This design was run with modified .lib files in place of the original ASAP7 PDK's. Gate delays, capacitances and power were changed (see the excerpt below), so these are not the results of the original ASAP7. The PDK's .lef, .gds and wire RC files are unchanged.

===== config.mk =====
export PLATFORM = asap7
export DESIGN_NAME = decimator
export DESIGN_NICKNAME = d
export VERILOG_FILES = /design/src/rtl/decimator.sv
export SDC_FILE = /design/constraint.sdc
export NUM_CORES = 1
export LEC_CHECK = 0
export BUFFER_PORTS_ARGS = -buffer_cell BUFx4_ASAP7_75t_R
export CAP_MARGIN = 5
export CORE_ASPECT_RATIO = 0.8
export CORE_MARGIN = 0.5
export CORE_UTILIZATION = 40
export CORNER = WC
export DETAILED_ROUTE_END_ITERATION = 10
export GPL_TIMING_DRIVEN = 0
export PLACE_DENSITY = 0.65
export RECOVER_POWER = 25
export SYNTH_ARGS = -nofsm -noshare
export SYNTH_HDL_FRONTEND = slang
export SYNTH_SLANG_ARGS = --single-unit
export WC_NLDM_LIB_FILES = /design/modified/asap7sc7p5t_AO_RVT_SS_nldm_211120.lib /design/modified/asap7sc7p5t_INVBUF_RVT_SS_nldm_220122.lib /design/modified/asap7sc7p5t_OA_RVT_SS_nldm_211120.lib /design/modified/asap7sc7p5t_SIMPLE_RVT_SS_nldm_211120.lib /design/modified/asap7sc7p5t_SEQ_RVT_SS_nldm_220123.lib

===== constraint.sdc =====
# times in ps, capacitances in fF
create_clock -name clk -period 747 [get_ports clk]
set_clock_uncertainty 15 [all_clocks]
set_input_delay 112.05 -clock clk [delete_from_list [all_inputs] [get_ports clk]]
set_output_delay 112.05 -clock clk [all_outputs]
set_load 1 [all_outputs]

===== src/rtl/decimator.sv =====
// Decimating FIR filter. Each accepted sample goes into a TAPS-deep circular
// history. Every DECIM-th accepted sample triggers a TAPS-cycle
// multiply-accumulate over that history. The result is shifted, saturated and
// registered onto sample_out.
//
// Input handshake: sample_in_valid is a single-cycle strobe with no
// backpressure. A sample that arrives outside IDLE is parked in a one-entry
// holding register and committed in the first IDLE cycle after SAT. A sample
// that arrives while the holding register is occupied is dropped, and overrun
// pulses in the following cycle.
module decimator #(
   parameter int    TAPS       = 64,
   parameter int    DECIM      = 16,
   parameter string COEFF_FILE = "decim_coeffs.mem"
) (
   input  logic               clk,
   input  logic               rst,
   input  logic signed [15:0] sample_in,
   input  logic               sample_in_valid,
   output logic signed [15:0] sample_out,
   output logic               sample_out_valid,
   output logic               overrun
);

   localparam int AW = $clog2(TAPS);
   localparam int PW = (DECIM > 1) ? $clog2(DECIM) : 1;
   localparam int CW = $clog2(TAPS + 3);

   typedef enum logic [1:0] {IDLE, PRIME, MAC, SAT} state_t;

   state_t             state, state_nxt;
   logic signed [17:0] coeff_rom [TAPS];
   logic signed [15:0] hist [TAPS];

   logic [AW-1:0]      wr_ptr;
   logic [AW-1:0]      rd_base;
   logic [AW-1:0]      rd_k;
   logic [AW-1:0]      rd_addr;
   logic [PW-1:0]      phase;
   logic [AW:0]        fill;
   logic [CW-1:0]      cnt;
   logic               hold_valid;
   logic signed [15:0] hold_data;

   logic               commit_hold, accept_new, wr_en, trigger, drop, latch_hold;
   logic signed [15:0] wr_data;

   logic signed [17:0] coeff_q;
   logic signed [15:0] samp_q;
   logic signed [33:0] prod_q;
   logic signed [47:0] acc;
   logic signed [47:0] acc_shr;
   logic signed [15:0] sat_val;

   // Decide whether this cycle writes the history, parks a sample or drops one
   always_comb begin
      commit_hold = (state == IDLE) && hold_valid;
      accept_new  = (state == IDLE) && !hold_valid && sample_in_valid;
      wr_en       = commit_hold || accept_new;
      wr_data     = commit_hold ? hold_data : sample_in;
      trigger     = wr_en && (phase == PW'(DECIM - 1));
      drop        = sample_in_valid && hold_valid;
      latch_hold  = sample_in_valid && !hold_valid && (state != IDLE);
      rd_k        = cnt[AW-1:0];
      rd_addr     = rd_base - rd_k;
   end

   // FSM state register
   always_ff @(posedge clk or posedge rst) begin
      if (rst) state <= IDLE;
      else     state <= state_nxt;
   end

   // FSM next state: PRIME covers the two-cycle read pipeline, MAC runs TAPS products
   always_comb begin
      state_nxt = state;
      case (state)
         IDLE:    if (trigger) state_nxt = PRIME;
         PRIME:   if (cnt == CW'(1)) state_nxt = MAC;
         MAC:     if (cnt == CW'(TAPS + 1)) state_nxt = SAT;
         SAT:     state_nxt = IDLE;
         default: state_nxt = IDLE;
      endcase
   end

   // Cycle counter through PRIME and MAC; also the tap index issued to the read pipe
   always_ff @(posedge clk or posedge rst) begin
      if (rst)                cnt <= '0;
      else if (state == IDLE) cnt <= '0;
      else                    cnt <= cnt + CW'(1);
   end

   // Write pointer, phase, fill level and the pointer snapshot taken at the trigger
   always_ff @(posedge clk or posedge rst) begin
      if (rst) begin
         wr_ptr  <= '0;
         phase   <= '0;
         fill    <= '0;
         rd_base <= '0;
      end else if (wr_en) begin
         wr_ptr <= wr_ptr + AW'(1);
         phase  <= (phase == PW'(DECIM - 1)) ? '0 : phase + PW'(1);
         if (fill != (AW+1)'(TAPS)) fill <= fill + (AW+1)'(1);
         if (trigger) rd_base <= wr_ptr;
      end
   end

   // History RAM write; contents survive reset and are masked by fill instead
   always_ff @(posedge clk) begin
      if (wr_en) hist[wr_ptr] <= wr_data;
   end

   // Read and multiply pipeline: ROM/RAM read stage, then product stage
   always_ff @(posedge clk) begin
      coeff_q <= coeff_rom[rd_k];
      samp_q  <= ({1'b0, rd_k} < fill) ? hist[rd_addr] : '0;
      prod_q  <= coeff_q * samp_q;
   end

   // Holding register for one sample that arrives while the MAC is busy
   always_ff @(posedge clk or posedge rst) begin
      if (rst) begin
         hold_valid <= 1'b0;
         hold_data  <= '0;
      end else if (latch_hold) begin
         hold_valid <= 1'b1;
         hold_data  <= sample_in;
      end else if (commit_hold) begin
         hold_valid <= 1'b0;
      end
   end

   // Full-precision accumulator, cleared when a new computation starts
   always_ff @(posedge clk or posedge rst) begin
      if (rst)                acc <= '0;
      else if (trigger)       acc <= '0;
      else if (state == MAC)  acc <= acc + {{14{prod_q[33]}}, prod_q};
   end

   // Drop the Q1.17 fraction (floor) and clamp to the 16-bit range
   always_comb begin
      acc_shr = acc >>> 17;
      if (acc_shr > 48'sd32767)       sat_val = 16'sh7FFF;
      else if (acc_shr < -48'sd32768) sat_val = 16'sh8000;
      else                            sat_val = acc_shr[15:0];
   end

   // Output registers: update on SAT, overrun pulse follows the dropped strobe
   always_ff @(posedge clk or posedge rst) begin
      if (rst) begin
         sample_out       <= '0;
         sample_out_valid <= 1'b0;
         overrun          <= 1'b0;
      end else begin
         sample_out_valid <= (state == SAT);
         overrun          <= drop;
         if (state == SAT) sample_out <= sat_val;
      end
   end

endmodule


===== asap7_excerpts/config.mk =====
# Excerpt of asap7/config.mk
# A value set with ?= is a default, which the design's own settings replace.
export DONT_USE_CELLS          = *x1p*_ASAP7* *xp*_ASAP7*
export DONT_USE_CELLS          += SDF* ICG*
export MIN_ROUTING_LAYER       ?= M2
export MIN_CLK_ROUTING_LAYER   ?= M4
export MAX_ROUTING_LAYER       ?= M7

===== asap7_excerpts/tech.lef =====
# Excerpt of asap7/lef/asap7_tech_1x_201209.lef
LAYER M1
  TYPE ROUTING ;
  DIRECTION VERTICAL ;
  PITCH 0.036 ;
  WIDTH 0.018 ;
END M1
LAYER M2
  TYPE ROUTING ;
  DIRECTION HORIZONTAL ;
  WIDTH 0.018 ;
  PITCH 0.045 0.036 ;
END M2
LAYER M3
  TYPE ROUTING ;
  DIRECTION VERTICAL ;
  PITCH 0.036 ;
  WIDTH 0.018 ;
END M3
LAYER M4
  TYPE ROUTING ;
  DIRECTION HORIZONTAL ;
  PITCH 0.048 ;
  WIDTH 0.024 ;
END M4
LAYER M5
  TYPE ROUTING ;
  DIRECTION VERTICAL ;
  PITCH 0.048 ;
  WIDTH 0.024 ;
END M5
LAYER M6
  TYPE ROUTING ;
  DIRECTION HORIZONTAL ;
  PITCH 0.064 ;
  WIDTH 0.032 ;
END M6
LAYER M7
  TYPE ROUTING ;
  DIRECTION VERTICAL ;
  PITCH 0.064 ;
  WIDTH 0.032 ;
  TYPE ROUTING ;
  DIRECTION VERTICAL ;
END M7
# Excerpt of asap7/lef/asap7sc7p5t_28_R_1x_220121a.lef
SITE asap7sc7p5t
  CLASS CORE ;
  SIZE 0.054 BY 0.270 ;
END asap7sc7p5t

===== asap7_excerpts/setRC.tcl =====
# Excerpt of asap7/setRC.tcl
# kohm/um and fF/um, for estimates until the routed wires are extracted.
set_layer_rc -layer M2 -resistance 4.62311E-02 -capacitance 1.84542E-01
set_layer_rc -layer M3 -resistance 3.63251E-02 -capacitance 1.53955E-01
set_layer_rc -layer M4 -resistance 2.03083E-02 -capacitance 1.89434E-01
set_layer_rc -layer M5 -resistance 1.93005E-02 -capacitance 1.71593E-01
set_layer_rc -layer M6 -resistance 1.18619E-02 -capacitance 1.76146E-01
set_layer_rc -layer M7 -resistance 1.25311E-02 -capacitance 1.47030E-01
set_wire_rc -signal -resistance 3.23151E-02 -capacitance 1.73323E-01
set_wire_rc -clock -resistance 5.13971E-02 -capacitance 1.44549E-01

===== asap7_excerpts/modified/cells.lib =====
/* Modified .lib (not the original ASAP7 values) */
/* Excerpt of the modified library that the flow read. Cells: for some kinds of gate, the type with
   the most total area after synthesis of run 1. It also covers part of the worst setup path after
   layout of run 1. Delay tables are given for some arcs of that path, cut to the rows and columns
   near its slews and loads. Of an arc's conditions, only those that set its delay on the path are
   kept. Further tables are examples, with their first few index points only. Units and nominal
   conditions, the same in each file, are given once. Other cells, attributes and tables are
   omitted. */
/* /design/modified/asap7sc7p5t_AO_RVT_SS_nldm_211120.lib (modified) */
library (asap7sc7p5t_AO_RVT_SS_nldm_211120) {
  delay_model : table_lookup;
  capacitive_load_unit (1,ff);
  leakage_power_unit : "1pW";
  time_unit : "1ps";
  voltage_unit : "1V";
  input_threshold_pct_fall : 50;
  input_threshold_pct_rise : 50;
  nom_voltage : 0.63;
  output_threshold_pct_fall : 50;
  output_threshold_pct_rise : 50;
  slew_lower_threshold_pct_fall : 10;
  slew_lower_threshold_pct_rise : 10;
  slew_upper_threshold_pct_fall : 90;
  slew_upper_threshold_pct_rise : 90;
  lu_table_template (delay_template_7x7_x1) {
    variable_1 : input_net_transition;
    variable_2 : total_output_net_capacitance;
  }
  cell (AO21x2_ASAP7_75t_R) {
    area : 0.10206;
    pin (Y) {
      direction : output;
      function : "(A1 * A2) + (B)";
      timing () {
        related_pin : "B";
        timing_sense : positive_unate;
        timing_type : combinational;
        when : "(!A1 * A2)";
        cell_fall (delay_template_7x7_x1) {
          index_1 ("80, 160");
          index_2 ("2.88, 5.76");
          values ( \
            "85.5364, 98.1086", \
            "102.76, 116.067" \
          );
        }
      }
    }
    pin (A1) {
      direction : input;
      capacitance : 0.499504;
      rise_capacitance : 0.499504;
      fall_capacitance : 0.492783;
    }
    pin (A2) {
      direction : input;
      capacitance : 0.513795;
      rise_capacitance : 0.513795;
      fall_capacitance : 0.513695;
    }
    pin (B) {
      direction : input;
      capacitance : 0.514379;
      rise_capacitance : 0.510738;
      fall_capacitance : 0.514379;
    }
  }
  cell (AOI221x1_ASAP7_75t_R) {
    area : 0.20412;
    leakage_power () {
      value : 1137.04;
    }
    pin (Y) {
      direction : output;
      function : "(!A1 * !B1 * !C) + (!A1 * !B2 * !C) + (!A2 * !B1 * !C) + (!A2 * !B2 * !C)";
    }
    pin (A1) {
      direction : input;
      capacitance : 0.796257;
      rise_capacitance : 0.784564;
      fall_capacitance : 0.796257;
    }
    pin (A2) {
      direction : input;
      capacitance : 0.752456;
      rise_capacitance : 0.74867;
      fall_capacitance : 0.752456;
    }
    pin (B1) {
      direction : input;
      capacitance : 0.79747;
      rise_capacitance : 0.789412;
      fall_capacitance : 0.79747;
    }
    pin (B2) {
      direction : input;
      capacitance : 0.758766;
      rise_capacitance : 0.75594;
      fall_capacitance : 0.758766;
    }
    pin (C) {
      direction : input;
      capacitance : 0.792122;
      rise_capacitance : 0.792122;
      fall_capacitance : 0.790479;
    }
  }
}
/* /design/modified/asap7sc7p5t_INVBUF_RVT_SS_nldm_220122.lib (modified) */
library (asap7sc7p5t_INVBUF_RVT_SS_nldm_211120) {
  lu_table_template (delay_template_7x7_x1) {
    variable_1 : input_net_transition;
    variable_2 : total_output_net_capacitance;
  }
  power_lut_template (power_template_7x7_x1) {
    variable_1 : input_transition_time;
    variable_2 : total_output_net_capacitance;
  }
  cell (BUFx2_ASAP7_75t_R) {
    area : 0.0729;
    leakage_power () {
      value : 1546.44;
    }
    pin (Y) {
      direction : output;
      function : "A";
      timing () {
        related_pin : "A";
        timing_sense : positive_unate;
        timing_type : combinational;
        cell_rise (delay_template_7x7_x1) {
          index_1 ("5, 10, 20");
          index_2 ("1.44, 2.88, 5.76");
          values ( \
            "31.4852, 38.3192, 50.7814", \
            "33.9324, 40.797, 53.131", \
            "38.5671, 45.3698, 57.8435" \
          );
        }
      }
      internal_power () {
        related_pin : "A";
        rise_power (power_template_7x7_x1) {
          index_1 ("5, 10");
          index_2 ("1.44, 2.88");
          values ( \
            "0.199924, 0.20903", \
            "0.19716, 0.205961" \
          );
        }
      }
    }
    pin (A) {
      direction : input;
      capacitance : 0.49637;
      rise_capacitance : 0.49637;
      fall_capacitance : 0.496248;
    }
  }
  cell (INVx1_ASAP7_75t_R) {
    area : 0.04374;
    leakage_power () {
      value : 579.87;
    }
    pin (Y) {
      direction : output;
      function : "!A";
      timing () {
        related_pin : "A";
        timing_sense : negative_unate;
        timing_type : combinational;
        cell_rise (delay_template_7x7_x1) {
          index_1 ("5, 10, 20");
          index_2 ("0.72, 1.44, 2.88");
          values ( \
            "12.42, 18.2791, 29.8484", \
            "14.6319, 20.5314, 32.1139", \
            "19.0125, 25.036, 36.6445" \
          );
        }
      }
    }
    pin (A) {
      direction : input;
      capacitance : 0.81606;
      rise_capacitance : 0.81606;
      fall_capacitance : 0.815138;
    }
  }
}
/* /design/modified/asap7sc7p5t_OA_RVT_SS_nldm_211120.lib (modified) */
library (asap7sc7p5t_OA_RVT_SS_nldm_211120) {
  lu_table_template (delay_template_7x7_x1) {
    variable_1 : input_net_transition;
    variable_2 : total_output_net_capacitance;
  }
  cell (OAI21x1_ASAP7_75t_R) {
    area : 0.11664;
    leakage_power () {
      value : 1775.57;
    }
    pin (Y) {
      direction : output;
      function : "(!A1 * !A2) + (!B)";
      timing () {
        related_pin : "A1";
        timing_sense : negative_unate;
        timing_type : combinational;
        cell_rise (delay_template_7x7_x1) {
          index_1 ("5, 10, 20");
          index_2 ("0.72, 1.44");
          values ( \
            "21.3081, 27.9015", \
            "23.2973, 29.8594", \
            "27.5632, 34.1419" \
          );
        }
      }
    }
    pin (A1) {
      direction : input;
      capacitance : 1.08993;
      rise_capacitance : 1.08993;
      fall_capacitance : 1.07959;
    }
    pin (A2) {
      direction : input;
      capacitance : 0.926829;
      rise_capacitance : 0.926829;
      fall_capacitance : 0.924849;
    }
    pin (B) {
      direction : input;
      capacitance : 1.23761;
      rise_capacitance : 1.23664;
      fall_capacitance : 1.23761;
    }
  }
}
/* /design/modified/asap7sc7p5t_SIMPLE_RVT_SS_nldm_211120.lib (modified) */
library (asap7sc7p5t_SIMPLE_RVT_SS_nldm_211120) {
  lu_table_template (delay_template_7x7_x1) {
    variable_1 : input_net_transition;
    variable_2 : total_output_net_capacitance;
  }
  power_lut_template (power_template_7x7_x1) {
    variable_1 : input_transition_time;
    variable_2 : total_output_net_capacitance;
  }
  cell (AND2x2_ASAP7_75t_R) {
    area : 0.08748;
    leakage_power () {
      value : 1106.65;
    }
    pin (Y) {
      direction : output;
      function : "(A * B)";
      timing () {
        related_pin : "A";
        timing_sense : positive_unate;
        timing_type : combinational;
        cell_rise (delay_template_7x7_x1) {
          index_1 ("5, 10");
          index_2 ("1.44, 2.88, 5.76");
          values ( \
            "31.4481, 37.7538, 48.86", \
            "33.0328, 39.3354, 50.4494" \
          );
        }
      }
    }
    pin (A) {
      direction : input;
      capacitance : 0.554895;
      rise_capacitance : 0.554895;
      fall_capacitance : 0.542071;
    }
    pin (B) {
      direction : input;
      capacitance : 0.608081;
      rise_capacitance : 0.607461;
      fall_capacitance : 0.608081;
    }
  }
  cell (NAND2x1_ASAP7_75t_R) {
    area : 0.08748;
    leakage_power () {
      value : 571.144;
    }
    pin (Y) {
      direction : output;
      function : "(!A) + (!B)";
    }
    pin (A) {
      direction : input;
      capacitance : 1.04514;
      rise_capacitance : 1.04514;
      fall_capacitance : 1.00843;
    }
    pin (B) {
      direction : input;
      capacitance : 1.04462;
      rise_capacitance : 1.04452;
      fall_capacitance : 1.04462;
    }
  }
  cell (NAND2x2_ASAP7_75t_R) {
    area : 0.1458;
    pin (Y) {
      direction : output;
      function : "(!A) + (!B)";
      timing () {
        related_pin : "B";
        timing_sense : negative_unate;
        timing_type : combinational;
        cell_fall (delay_template_7x7_x1) {
          index_1 ("80, 160, 320");
          index_2 ("5.76, 11.52");
          values ( \
            "42.2038, 59.1125", \
            "55.5224, 79.0695", \
            "71.8597, 104.114" \
          );
        }
      }
    }
    pin (A) {
      direction : input;
      capacitance : 2.02408;
      rise_capacitance : 2.02408;
      fall_capacitance : 1.95527;
    }
    pin (B) {
      direction : input;
      capacitance : 2.15937;
      rise_capacitance : 2.15937;
      fall_capacitance : 2.15676;
    }
  }
  cell (NOR2x1_ASAP7_75t_R) {
    area : 0.08748;
    leakage_power () {
      value : 730.366;
    }
    pin (Y) {
      direction : output;
      function : "(!A * !B)";
      timing () {
        related_pin : "A";
        timing_sense : negative_unate;
        timing_type : combinational;
        cell_rise (delay_template_7x7_x1) {
          index_1 ("5, 10, 20");
          index_2 ("0.72, 1.44");
          values ( \
            "15.7575, 21.0121", \
            "17.6018, 22.8954", \
            "20.7945, 26.1276" \
          );
        }
      }
    }
    pin (A) {
      direction : input;
      capacitance : 1.13765;
      rise_capacitance : 1.10484;
      fall_capacitance : 1.13765;
    }
    pin (B) {
      direction : input;
      capacitance : 1.15634;
      rise_capacitance : 1.15634;
      fall_capacitance : 1.15426;
    }
  }
  cell (OR3x1_ASAP7_75t_R) {
    area : 0.08748;
    leakage_power () {
      value : 901.305;
    }
    pin (Y) {
      direction : output;
      function : "(A) + (B) + (C)";
    }
    pin (A) {
      direction : input;
      capacitance : 0.554671;
      rise_capacitance : 0.554671;
      fall_capacitance : 0.553923;
    }
    pin (B) {
      direction : input;
      capacitance : 0.516012;
      rise_capacitance : 0.509352;
      fall_capacitance : 0.516012;
    }
    pin (C) {
      direction : input;
      capacitance : 0.516538;
      rise_capacitance : 0.507515;
      fall_capacitance : 0.516538;
    }
  }
  cell (OR4x2_ASAP7_75t_R) {
    area : 0.11664;
    pin (Y) {
      direction : output;
      function : "(A) + (B) + (C) + (D)";
      timing () {
        related_pin : "D";
        timing_sense : positive_unate;
        timing_type : combinational;
        cell_fall (delay_template_7x7_x1) {
          index_1 ("40, 80");
          index_2 ("1.44, 2.88");
          values ( \
            "75.8391, 83.0923", \
            "81.5523, 88.8099" \
          );
        }
      }
    }
    pin (A) {
      direction : input;
      capacitance : 0.557929;
      rise_capacitance : 0.557929;
      fall_capacitance : 0.555034;
    }
    pin (B) {
      direction : input;
      capacitance : 0.512846;
      rise_capacitance : 0.507024;
      fall_capacitance : 0.512846;
    }
    pin (C) {
      direction : input;
      capacitance : 0.51045;
      rise_capacitance : 0.503585;
      fall_capacitance : 0.51045;
    }
    pin (D) {
      direction : input;
      capacitance : 0.528518;
      rise_capacitance : 0.519079;
      fall_capacitance : 0.528518;
    }
  }
  cell (TIEHIx1_ASAP7_75t_R) {
    area : 0.04374;
    leakage_power () {
      value : 0.902816;
    }
    pin (H) {
      direction : output;
      function : "1";
    }
  }
  cell (XOR2x2_ASAP7_75t_R) {
    area : 0.16038;
    leakage_power () {
      value : 2007.83;
    }
    pin (Y) {
      direction : output;
      function : "(A * !B) + (!A * B)";
      timing () {
        related_pin : "B";
        timing_sense : negative_unate;
        timing_type : combinational;
        when : "A";
        cell_rise (delay_template_7x7_x1) {
          index_1 ("20, 40, 80");
          index_2 ("1.44, 2.88");
          values ( \
            "82.6021, 91.8759", \
            "92.8966, 102.145", \
            "108.249, 117.474" \
          );
        }
      }
      internal_power () {
        related_pin : "B";
        when : "!A";
        rise_power (power_template_7x7_x1) {
          index_1 ("5, 10");
          index_2 ("1.44, 2.88");
          values ( \
            "0.20976, 0.216176", \
            "0.208472, 0.214629" \
          );
        }
      }
    }
    pin (A) {
      direction : input;
      capacitance : 1.21157;
      rise_capacitance : 1.12042;
      fall_capacitance : 1.21157;
    }
    pin (B) {
      direction : input;
      capacitance : 1.28865;
      rise_capacitance : 1.28865;
      fall_capacitance : 1.27721;
    }
  }
}
/* /design/modified/asap7sc7p5t_SEQ_RVT_SS_nldm_220123.lib (modified) */
library (asap7sc7p5t_SEQ_RVT_SS_nldm_220123) {
  lu_table_template (delay_template_7x7) {
    variable_1 : input_net_transition;
    variable_2 : total_output_net_capacitance;
  }
  power_lut_template (passive_power_template_7x1) {
    variable_1 : input_transition_time;
  }
  cell (DFFASRHQNx1_ASAP7_75t_R) {
    area : 0.37908;
    leakage_power () {
      value : 3804.17;
    }
    pin (QN) {
      direction : output;
      function : "IQN";
      timing () {
        related_pin : "CLK";
        timing_sense : non_unate;
        timing_type : rising_edge;
        cell_rise (delay_template_7x7) {
          index_1 ("40, 80, 160");
          index_2 ("2.88, 5.76, 11.52");
          values ( \
            "189.477, 228.094, 295.311", \
            "208.337, 246.954, 314.154", \
            "234.998, 273.589, 340.789" \
          );
        }
      }
    }
    pin (CLK) {
      direction : input;
      capacitance : 0.425302;
      rise_capacitance : 0.425302;
      fall_capacitance : 0.424728;
      internal_power () {
        when : "(!D * !RESETN * !SETN * !QN)";
        rise_power (passive_power_template_7x1) {
          index_1 ("5, 10");
          values ( \
            "0.305666, 0.303402" \
          );
        }
      }
    }
    pin (D) {
      direction : input;
      capacitance : 0.517255;
      rise_capacitance : 0.517255;
      fall_capacitance : 0.511259;
    }
    pin (RESETN) {
      direction : input;
      capacitance : 0.689944;
      rise_capacitance : 0.689944;
      fall_capacitance : 0.687045;
    }
    pin (SETN) {
      direction : input;
      capacitance : 1.00588;
      rise_capacitance : 1.00588;
      fall_capacitance : 1.00538;
    }
    ff (IQN,IQNN) {
      clear : "!SETN";
      clocked_on : "CLK";
      next_state : "!D";
      preset : "!RESETN";
    }
  }
}

The following results are with the modified .lib, not the original.
**The excerpt's cells in the synthesized netlist of run 1**

Instances and area:

| cell type | count | total area (µm²) |
|---|---|---|
| DFFASRHQNx1 | 16 | 6.065 |
| BUFx2 | 17 | 1.239 |
| XOR2x2 | 4 | 0.642 |
| AND2x2 | 5 | 0.437 |
| INVx1 | 10 | 0.437 |
| OR3x1 | 4 | 0.350 |
| NAND2x1 | 3 | 0.262 |
| OAI21x1 | 2 | 0.233 |
| AOI221x1 | 1 | 0.204 |
| NAND2x2 | 1 | 0.146 |
| OR4x2 | 1 | 0.117 |
| AO21x2 | 1 | 0.102 |
| NOR2x1 | 1 | 0.087 |
| TIEHIx1 | 1 | 0.044 |
| types not in the excerpt (9) | 17 | 1.720 |
| all cells | 84 | 12.087 |

**Slew, load and delay along the final worst setup path of run 1**

Extracted parasitics: loads include the wires, and delays are computed at the effective capacitance, not at the whole load.

- Path type: register to register
- Clock arrival at the launching flip-flop: 84.4 ps

Arcs:

| cell type | timing arc | edges | input wire delay (ps) | input slew (ps) | fanout | load (fF) | arc delay (ps) | arrival at the output (ps) |
|---|---|---|---|---|---|---|---|---|
| DFFASRHQNx1 | CLK -> QN | rise -> rise | 0.0 | 55.6 | 5 | 5.71 | 234.3 | 318.7 |
| NAND2x2 | B -> Y | rise -> fall | 0.8 | 176.9 | 10 | 7.97 | 66.3 | 385.8 |
| AO21x2 | B -> Y | fall -> fall | 0.8 | 84.3 | 5 | 4.45 | 93.1 | 479.7 |
| OR4x2 | D -> Y | fall -> fall | 0.7 | 49.8 | 1 | 1.43 | 77.2 | 557.5 |
| XOR2x2 | B -> Y | fall -> rise | 0.1 | 29.1 | 1 | 0.60 | 81.9 | 639.5 |

- Arrival time: 639.6 ps
- Required time: 782.0 ps
- Slack: 142.5 ps

The following results are with the modified .lib, not the original.
==> results of run 1 <==
## worst min path at each step
stage                     slack (ps)  cells after the start       to
after global routing              29                      2  overrun
final                             38                      2  overrun
after CTS                         35                      2  overrun
after floorplan                   96                      1  overrun
after detailed placement         150                      2  overrun
after global placement           150                      2  overrun
## final cells by class
type / instances / area, µm² / share of cell area, %
Tie cell: 32 / 1.40 / 9.26
Buffer: 17 / 1.24 / 8.20
Clock buffer: 3 / 0.219 / 1.45
Multi-Input combinational cell: 39 / 4.26 / 28.2
Timing Repair Buffer: 4 / 0.408 / 2.70
Tap cell: 36 / 1.05 / 6.94
Clock inverter: 1 / 0.0437 / 0.289
Inverter: 10 / 0.437 / 2.89
Sequential cell: 16 / 6.07 / 40.1
## power by group through the flow
stage | clock (mW) | combinational [mW] | sequential (mW)
2_1_floorplan | 0 | 0.00285 | 0.0195
3_3_place_gp | 0 | 0.00344 | 0.0196
3_5_place_dp | 0 | 0.00344 | 0.0195
4_1_cts | 0.0113 | 0.00345 | 0.0189
5_1_grt | 0.0120 | 0.00373 | 0.0189
6_report | 0.0110 | 0.00351 | 0.0189
## kinds of logic after synthesis
kind of cell | Yosys count | synth area share, %
AOI/OAI and AO/OA | 6 | 6.03
xor gates and xnor gates | 5 | 6.76
buffers and inverters | 27 | 13.9
DFF | 16 | 50.2
other | 2 | 0.724
and+or+nand+nor | 28 | 22.4
## routing by layer
layer  routed length, µm  global-route usage [%]
M7                     0                       0
M6                     0                       0
M5                     6                    3.26
M4                    12                    2.32
M3                    64                    8.61
M2                    73                    13.0
## state kept, by name, summed over array words and instances (netlist names)
signal	flops
cnt	7
state	2
phase	4
sample_out_valid	1
hold_valid	1
overrun	1
## stage by stage
| stage | util [%] | hold slack, ps | setup slack, ps | std cells | power (mW) |
|---|---|---|---|---|---|
| 6_report | 51.0 | 38.3 | 142 | 158 | 0.0334 |
| 5_1_grt | 51.0 | 28.8 | 127 | 158 | 0.0347 |
| 4_1_cts | 51.0 | 34.9 | 142 | 158 | 0.0337 |
| 3_5_place_dp | 50.1 | 150 | 145 | 154 | 0.0230 |
| 3_3_place_gp | 50.1 | 150 | 150 | 154 | 0.0230 |
| 2_1_floorplan | - | 95.8 | 173 | 114 | 0.0224 |
## critical path, delay by kind of cell, from the launching register on
| family | cells | cell delay [ps] |
|---|---|---|
| DFF | 1 | 234 |
| AOI/OAI and AO/OA | 1 | 93 |
| xor gates and xnor gates | 1 | 82 |
| and+or+nand+nor | 2 | 143 |
## cells in the mapped netlist (all sizes together)
| library cell | number |
|---|---|
| BUF | 17 |
| DFFASRHQN | 16 |
| INV | 10 |
| AND2 | 5 |
| AND3 | 5 |
| NAND2 | 4 |
| OR3 | 4 |
| XOR2 | 4 |
| AND4 | 3 |
| AO21 | 2 |
| OAI21 | 2 |
| OR2 | 2 |
| OR5 | 2 |
| AOI221 | 1 |
| NAND3 | 1 |
| NOR2 | 1 |
| OA21 | 1 |
| OR4 | 1 |
| TIEHI | 1 |
| TIELO | 1 |
| XNOR2 | 1 |
==> run metrics, run 1 <==
run status=complete, no violations; fraction of synthesized cell area taken by the top area cell type=about half; combinational group share of total power=10.5%; Worst path max stage delay=234 ps; post-layout net count=142; Port Buffers=4; commonest cells after routing, fill and taps aside=20 x BUFx2, 16 x TIELOx1, 16 x DFFASRHQNx1, 16 x TIEHIx1, 11 x INVx1; setup repair after global routing missed its margin=no; setup violation total in the final timing report=0; worst skew pair latency=between 80 and 90 ps; final instance area=around 15 µm²; CTS max path bufs=2; final total negative setup slack=0 ps; total overflow reported by the global router=0; register clock-pin slew on the reported worst setup and hold paths=56 ps; DRC errors left=0; Antenna Cells=0; total net switching power=between 0.007 and 0.008 mW; average wire length per cell after detail routing=0.987 µm; depth of the CTS H-tree=1; Least-Margin Pin Slew=254 ps; number of gates given a new drive strength after cts=0; overall routed net length=156 µm; number of library cell types mapped by synthesis=23; die outline width=approximately 7.1 µm; TritonCTS Sinks=16; critical path startpoint category=register; share of post-route cells with drive strength above 1=approximately a third; power per cell area=2210 nW/µm²; core footprint=29.7 µm²; count of final max-slew check failures=0; hold violation count in the final report=0; internal power summed over all cells=0.0256 mW; post-synthesis register bit count=16; top cell type by total area after synthesis=DFFASRHQNx1; HP Start=sample_in_valid; routed via count=738; count of boundary I/O pins=37; terminus of the critical flop-to-flop path=phase[3]; WP data required=782 ps; global router's overall resource usage=5.37%; largest cells by area after synthesis=DFFASRHQNx1 50%, BUFx2 10%, XOR2x2 5.3%; crit path max-delay cell type=DFFASRHQNx1; initial core utilization=40.8%; Crit. End Element=register; fill cell instance count of the final layout=160; vias per std cell=between 4 and 5; yosys warns=2; max-cap viol count=0; fraction of the cycle the final worst path needs=80.9%; max frequency=1.65 GHz; die extent in y=about 6 µm; count of buffers added by post-CTS timing repair for setup=0; R2R Path Start=state[0]; Worst Path Class, Setup=register to register; hpwl dp=120 µm; Min-Delay Path Class=input pin to register; CP max FO=10; clock tree from TritonCTS=done; via count of the first global-routing pass=~670; worst setup path endpoint=phase[3]; setup slack of the most critical reg-to-reg path=~140 ps; part of the total power dissipated in sequential elements=56.6%; maximum number of pins on one net before global-route repair=17; Clock power frac=32.9%; combined area of all synthesized cells=~12 µm²; share of total power consumed by net switching=23.1%; most common cell after layout, fill and taps aside=BUFx2; Antenna Nets Post-Route=0; count of TritonRoute iterations in the first routing pass=2; Post-Synthesis Mean Instance Area=roughly 0.14 µm²; routability-driven placement congestion ratio=~0.5; r2r worst-path depth=4; Tmin final=605 ps; Seq/Total Area, Yosys=50.2%; number of placement rows=18; Area growth syn-to-layout=25.1%; DR iter-0 viols=6; start point of the critical path=state[0]; synthesized netlist cell count=84; clock buffer count from CTS=3; number of buffers added to fix hold violations after cts=0; critical path cell sequence=NAND2x2 > AO21x2 > OR4x2 > XOR2x2; CTS root buf=BUFx2; wire length of the first global-routing pass=273 µm; area of placed instances=14.9 µm²; highest ir drop seen on vdd=roughly 640 µV; Static Leakage=129 nW; worst rel slew slack=20.6%; Total Die Area=42.3 µm²; Crit path arrival time=roughly 640 ps
(Power assumes the default switching activity.)
==> run 2, diff against run 1 <==
==> constraint.sdc (replaced) <==
# times in ps, capacitances in fF
create_clock -name clk -period 600 [get_ports clk]
set_clock_uncertainty 15 [all_clocks]
set_input_delay 90 -clock clk [delete_from_list [all_inputs] [get_ports clk]]
set_output_delay 90 -clock clk [all_outputs]
set_load 1 [all_outputs]
The following results are with the modified .lib, not the original.
==> run metrics, run 2 (synthesized netlist as in run 1, its figures left out) <==
count of TritonRoute iterations in the first routing pass=2 (unchanged); Least-Margin Pin Slew=255 ps (+0.955 ps); power per cell area=2700 nW/µm² (+22%); most common cell after layout, fill and taps aside=BUFx2; CTS root buf=BUFx2; vias per std cell=4.70 (+0.66%); Port Buffers=4 (unchanged); Crit. End Element=register; Min-Delay Path Class=input pin to register; number of buffers added to fix hold violations after cts=0 (unchanged); DR iter-0 viols=15 (+9); CP max FO=10 (unchanged); final cell utilization of the core=51.9% (+0.88 points); setup violation total in the final timing report=0 (unchanged); number of placement rows=18 (unchanged); routed via count=757 (+2.6%); via count of the first global-routing pass=672 (+0.75%); fraction of the cycle the final worst path needs=93.3% (+12 points); average wire length per cell after detail routing=0.988 µm (about the same); Worst Path Class, Setup=register to register; final total negative setup slack=0 ps (unchanged); Bufs and invs on worst path=0 (unchanged); routability-driven placement congestion ratio=0.498 (unchanged); crit-path leading delay family=flip-flops; die extent in y=5.92 µm (unchanged); Crit path arrival time=589 ps (-51 ps); post-layout net count=145 (+2.1%); global router's overall resource usage=5.43% (+0.054 points); flip-flop count of the largest register, all copies and words added=7 (unchanged); Area growth syn-to-layout=27.3%; hold violation count in the final report=0 (unchanged); DRC errors left=0 (unchanged); Hold Worst Slack=17.0 ps (-21.3 ps); highest ir drop seen on vdd=798 µV (+24%); TritonCTS Sinks=16 (unchanged); area taken by flip-flops and latches=6.07 µm² (unchanged); Largest Register=cnt; final instance area=15.4 µm² (+1.7%); worst rel slew slack=20.3% (-0.30 points); wire length of the first global-routing pass=276 µm (+1.1%); Total Die Area=42.3 µm² (unchanged); Static Leakage=136 nW (+5.7%); setup repair after global routing missed its margin=no; max frequency=1.79 GHz (+8.0%); area of placed instances=14.9 µm² (unchanged); max-cap viol count=0 (unchanged); fill cell instance count of the final layout=160 (unchanged); overall routed net length=159 µm (+1.9%); commonest cells after routing, fill and taps aside=20 x BUFx2, 16 x TIELOx1, 16 x DFFASRHQNx1, 16 x TIEHIx1, 11 x INVx1; dpl cells=154 (unchanged); crit path max-delay cell type=DFFASRHQNx1; WP data required=629 ps (-153 ps); Antenna Cells=0 (unchanged); total overflow reported by the global router=0 (unchanged); CTS max path bufs=2 (unchanged); Worst path max stage delay=204 ps (-31 ps); worst skew pair latency=85 ps (about the same); worst setup slack after layout=40.2 ps (-102 ps); share of post-route cells with drive strength above 1=33.6% (+1.6 points); depth of the CTS H-tree=1 (unchanged); non-filler cells in the finished layout=161 (+1.9%); critical path startpoint category=register; multi-input combinational cell area=4.26 µm² (unchanged); count of boundary I/O pins=37 (unchanged); clock buffer count from CTS=3 (unchanged); critical path cell sequence=NAND2x2 > AO21x2 > OR4x2 > XOR2x2; maximum number of pins on one net before global-route repair=17 (unchanged); Final Total Pwr=0.0415 mW (+24%); count of final max-slew check failures=0 (unchanged); Antenna Nets Post-Route=0 (unchanged); initial core utilization=40.8% (unchanged); Tmin final=560 ps (-44.7 ps); pre-CTS setup slack=-1.56 ps (-147 ps); hpwl dp=120 µm (unchanged); die outline width=7.15 µm (unchanged); registers with the highest flip-flop counts=cnt x7, phase x4, state x2; run status=complete, no violations; register clock-pin slew on the reported worst setup and hold paths=53 ps (-3 ps); clock tree from TritonCTS=done; core footprint=29.7 µm² (unchanged)
[run 2: cell types whose count changed in the layout (fill, tap and decap cells not counted), sizes merged]
cell,before,now
BUF,24,27
[run 2: layout make-up]
type,instances,share of cell area [%]
Inverter,10,2.84
Clock inverter,1,0.284
Buffer,17,8.06
Tap cell,36,6.82
Clock buffer,3,1.42
Timing Repair Buffer,7,4.36
Tie cell,32,9.10
Multi-Input combinational cell,39,27.7
Sequential cell,16,39.4
[run 2: repair_timing]
action / 4_1_cts / 5_1_grt
setup endpoints to repair: 1 / 1
pin swaps: 0 / 0
setup buffers: 1 / 2
endpoints found under the hold margin: 0 / 0
resized for setup: 0 / 0
[run 2: worst paths after layout]
path                       slack (ps)          to  cells past startpoint            start
hold / removal                     17     overrun                      2  sample_in_valid
min in group asynchronous          25  hold_valid                      2              rst
setup reg to reg                   40    phase[3]                      4         state[1]
setup / recovery                   40    phase[3]                      4         state[1]
hold reg to reg                   153      cnt[5]                      2           cnt[5]
max in group asynchronous         469    state[1]                      2              rst
[run 2: power by group]
group	switching [mW]	total [mW]	internal (mW)	leakage, nW
combinational	0.00207	0.00436	0.00219	99.6
clock	0.00743	0.0136	0.00619	2.61
sequential	0.0000279	0.0235	0.0235	34.3
total	0.00952	0.0415	0.0319	136
[run 2: per-layer routing]
layer / global-route usage (%) / vias to the layer above / wire length (µm)
M6: 0 / 0 / 0
M5: 3.26 / 0 / 6
M2: 13.1 / 415 / 72
M1: - / 303 / -
M4: 2.32 / 5 / 13
M7: 0 / - / 0
M3: 8.77 / 34 / 66
[run 2: worst register-to-register path: stages (launching register included)]
cell and delay (ps):
DFFASRHQNx1 204, NAND2x2 52, AO21x2 90, OR4x2 78, XOR2x2 82
==> run 3, diff against run 2 <==
--- a/config.mk
+++ b/config.mk
@@ -8,7 +8,7 @@
 export BUFFER_PORTS_ARGS = -buffer_cell BUFx4_ASAP7_75t_R
 export CAP_MARGIN = 5
 export CORE_ASPECT_RATIO = 0.8
-export CORE_MARGIN = 0.5
+export CORE_MARGIN = 2.5
 export CORE_UTILIZATION = 40
 export CORNER = WC
 export DETAILED_ROUTE_END_ITERATION = 10
The following results are with the modified .lib, not the original.
==> run metrics, run 3 (synthesized netlist as in run 1, its figures left out) <==
wire length of the first global-routing pass=324 µm (+17%); count of boundary I/O pins=37 (unchanged); Min-Delay Path Class=input pin to register; critical path cell sequence=NAND2x2 > AO21x2 > OR4x2 > XOR2x2; Static Leakage=136 nW (unchanged); area taken by flip-flops and latches=6.07 µm² (unchanged); routability-driven placement congestion ratio=0.474 (-4.8%); maximum number of pins on one net before global-route repair=17 (unchanged); average wire length per cell after detail routing=1.25 µm (+27%); depth of the CTS H-tree=1 (unchanged); fill cell instance count of the final layout=152 (-5.0%); hpwl dp=161 µm (+34%); DR iter-0 viols=16 (+1); WP data required=630 ps (about the same); count of TritonRoute iterations in the first routing pass=3 (+1); Largest Register=cnt; worst skew pair latency=85 ps (about the same); Port Buffers=4 (unchanged); TritonCTS Sinks=16 (unchanged); commonest cells after routing, fill and taps aside=20 x BUFx2, 16 x TIELOx1, 16 x DFFASRHQNx1, 16 x TIEHIx1, 11 x INVx1; final total negative setup slack=0 ps (unchanged); vias per std cell=4.43 (-5.7%); max frequency=1.80 GHz (+0.87%); Tmin final=555 ps (-4.83 ps); run status=complete, no violations; register clock-pin slew on the reported worst setup and hold paths=56 ps (+3 ps); number of placement rows=17 (-1); die outline width=11.1 µm (+56%); setup violation total in the final timing report=0 (unchanged); Antenna Cells=0 (unchanged); non-filler cells in the finished layout=159 (-1.2%); post-layout net count=145 (unchanged); number of buffers added to fix hold violations after cts=0 (unchanged); power per cell area=2730 nW/µm² (+1.2%); total overflow reported by the global router=0 (unchanged); count of final max-slew check failures=0 (unchanged); highest ir drop seen on vdd=675 µV (-15%); most common cell after layout, fill and taps aside=BUFx2; share of post-route cells with drive strength above 1=33.6% (unchanged); Worst Path Class, Setup=register to register; flip-flop count of the largest register, all copies and words added=7 (unchanged); core footprint=28.0 µm² (-5.6%); crit-path leading delay family=flip-flops; hold violation count in the final report=0 (unchanged); Area growth syn-to-layout=26.8%; Worst path max stage delay=198 ps (-6 ps); dpl cells=152 (-1.3%); crit path max-delay cell type=DFFASRHQNx1; initial core utilization=43.2% (+2.4 points); CTS root buf=BUFx2; Total Die Area=111 µm² (+160%); via count of the first global-routing pass=673 (+0.15%); CP max FO=10 (unchanged); overall routed net length=199 µm (+25%); Antenna Nets Post-Route=0 (unchanged); Crit path arrival time=585 ps (-4 ps); routed via count=705 (-6.9%); clock buffer count from CTS=3 (unchanged); M3 wire length=76 µm (+15%); worst rel slew slack=22.3% (+1.9 points); registers with the highest flip-flop counts=cnt x7, phase x4, state x2; DRC errors left=0 (unchanged); fraction of the cycle the final worst path needs=92.5% (-0.81 points); setup repair after global routing missed its margin=no; critical path startpoint category=register; Crit. End Element=register; Bufs and invs on worst path=0 (unchanged); global router's overall resource usage=2.38% (-3.1 points); multi-input combinational cell area=4.26 µm² (unchanged); clock tree from TritonCTS=done; max-cap viol count=0 (unchanged); die extent in y=9.92 µm (+68%); CTS max path bufs=2 (unchanged); M2 WL=81 µm (+13%); M4 Routed Length=32 µm (+150%); Least-Margin Pin Slew=249 ps (-6.23 ps)
## run 3: cell counts in the layout (fill, tap and decap cells not counted)
No cell type changed its count.
## run 3: final timing paths
check | cells past startpoint | from | slack [ps] | to
setup / recovery | 4 | state[0] | 45 | phase[3]
hold / removal | 2 | sample_in_valid | 14 | overrun
setup reg to reg | 4 | state[0] | 45 | phase[3]
hold reg to reg | 2 | cnt[4] | 155 | cnt[4]
max in group asynchronous | 2 | rst | 474 | cnt[4]
min in group asynchronous | 2 | rst | 22 | cnt[1]
## run 3: area by class of cell
| class | instances | area share (%) |
|---|---|---|
| clock buffers | 3 | 1.43 |
| well taps | 34 | 6.47 |
| clock inverters | 1 | 0.285 |
| plain buffers | 17 | 8.09 |
| multi-input cells | 39 | 27.8 |
| inverters | 10 | 2.85 |
| repair buffers | 7 | 4.38 |
| flip-flops and latches | 16 | 39.6 |
| tie cells | 32 | 9.13 |
## run 3: worst register-to-register path, delay by kind of cell (launching register included)
family	cells	stage delay, ps
flip-flops	1	198
AND/OR/NAND/NOR	2	131
AO/OA/AOI/OAI	1	90
XOR/XNOR	1	82
## run 3: routing by layer
layer	part of all wire [%]	vias to the layer above	GRT usage [%]
M1	-	302	-
M2	41	357	5.03
M3	38	38	3.59
M4	16	8	1.97
M5	4.5	0	1.30
M6	0	0	0
M7	0	-	0
## run 3: power breakdown
part           leakage, nW  switching, mW  internal [mW]
logic                 99.6        0.00215        0.00220
registers             34.3      0.0000295         0.0235
clock network         2.61        0.00765        0.00620
total                  136        0.00983         0.0319
## run 3: per-stage QoR
| stage | area, µm² | power [mW] | util [%] | setup slack (ps) | hold slack [ps] |
|---|---|---|---|---|---|
| finish | 15.3 | 0.0418 | 54.7 | 45.0 | 13.8 |
| global route | 15.3 | 0.0431 | 54.7 | 29.6 | 6.18 |
| CTS | 15.1 | 0.0419 | 54.1 | 5.85 | 11.6 |
| detailed placement | 14.8 | 0.0286 | 52.8 | 0.484 | 128 |
| global placement | 14.8 | 0.0286 | 52.8 | 2.49 | 128 |
| floorplan | 13.4 | 0.0278 | - | 25.8 | 73.7 |
## run 3: repair_timing
| item | in CTS | in global routing |
|---|---|---|
| resized for setup | 0 | 0 |
| cloned | 0 | 0 |
| endpoints found under the hold margin | 0 | 0 |
| setup buffers | 1 | 2 |
| setup endpoints to repair | 1 | 2 |
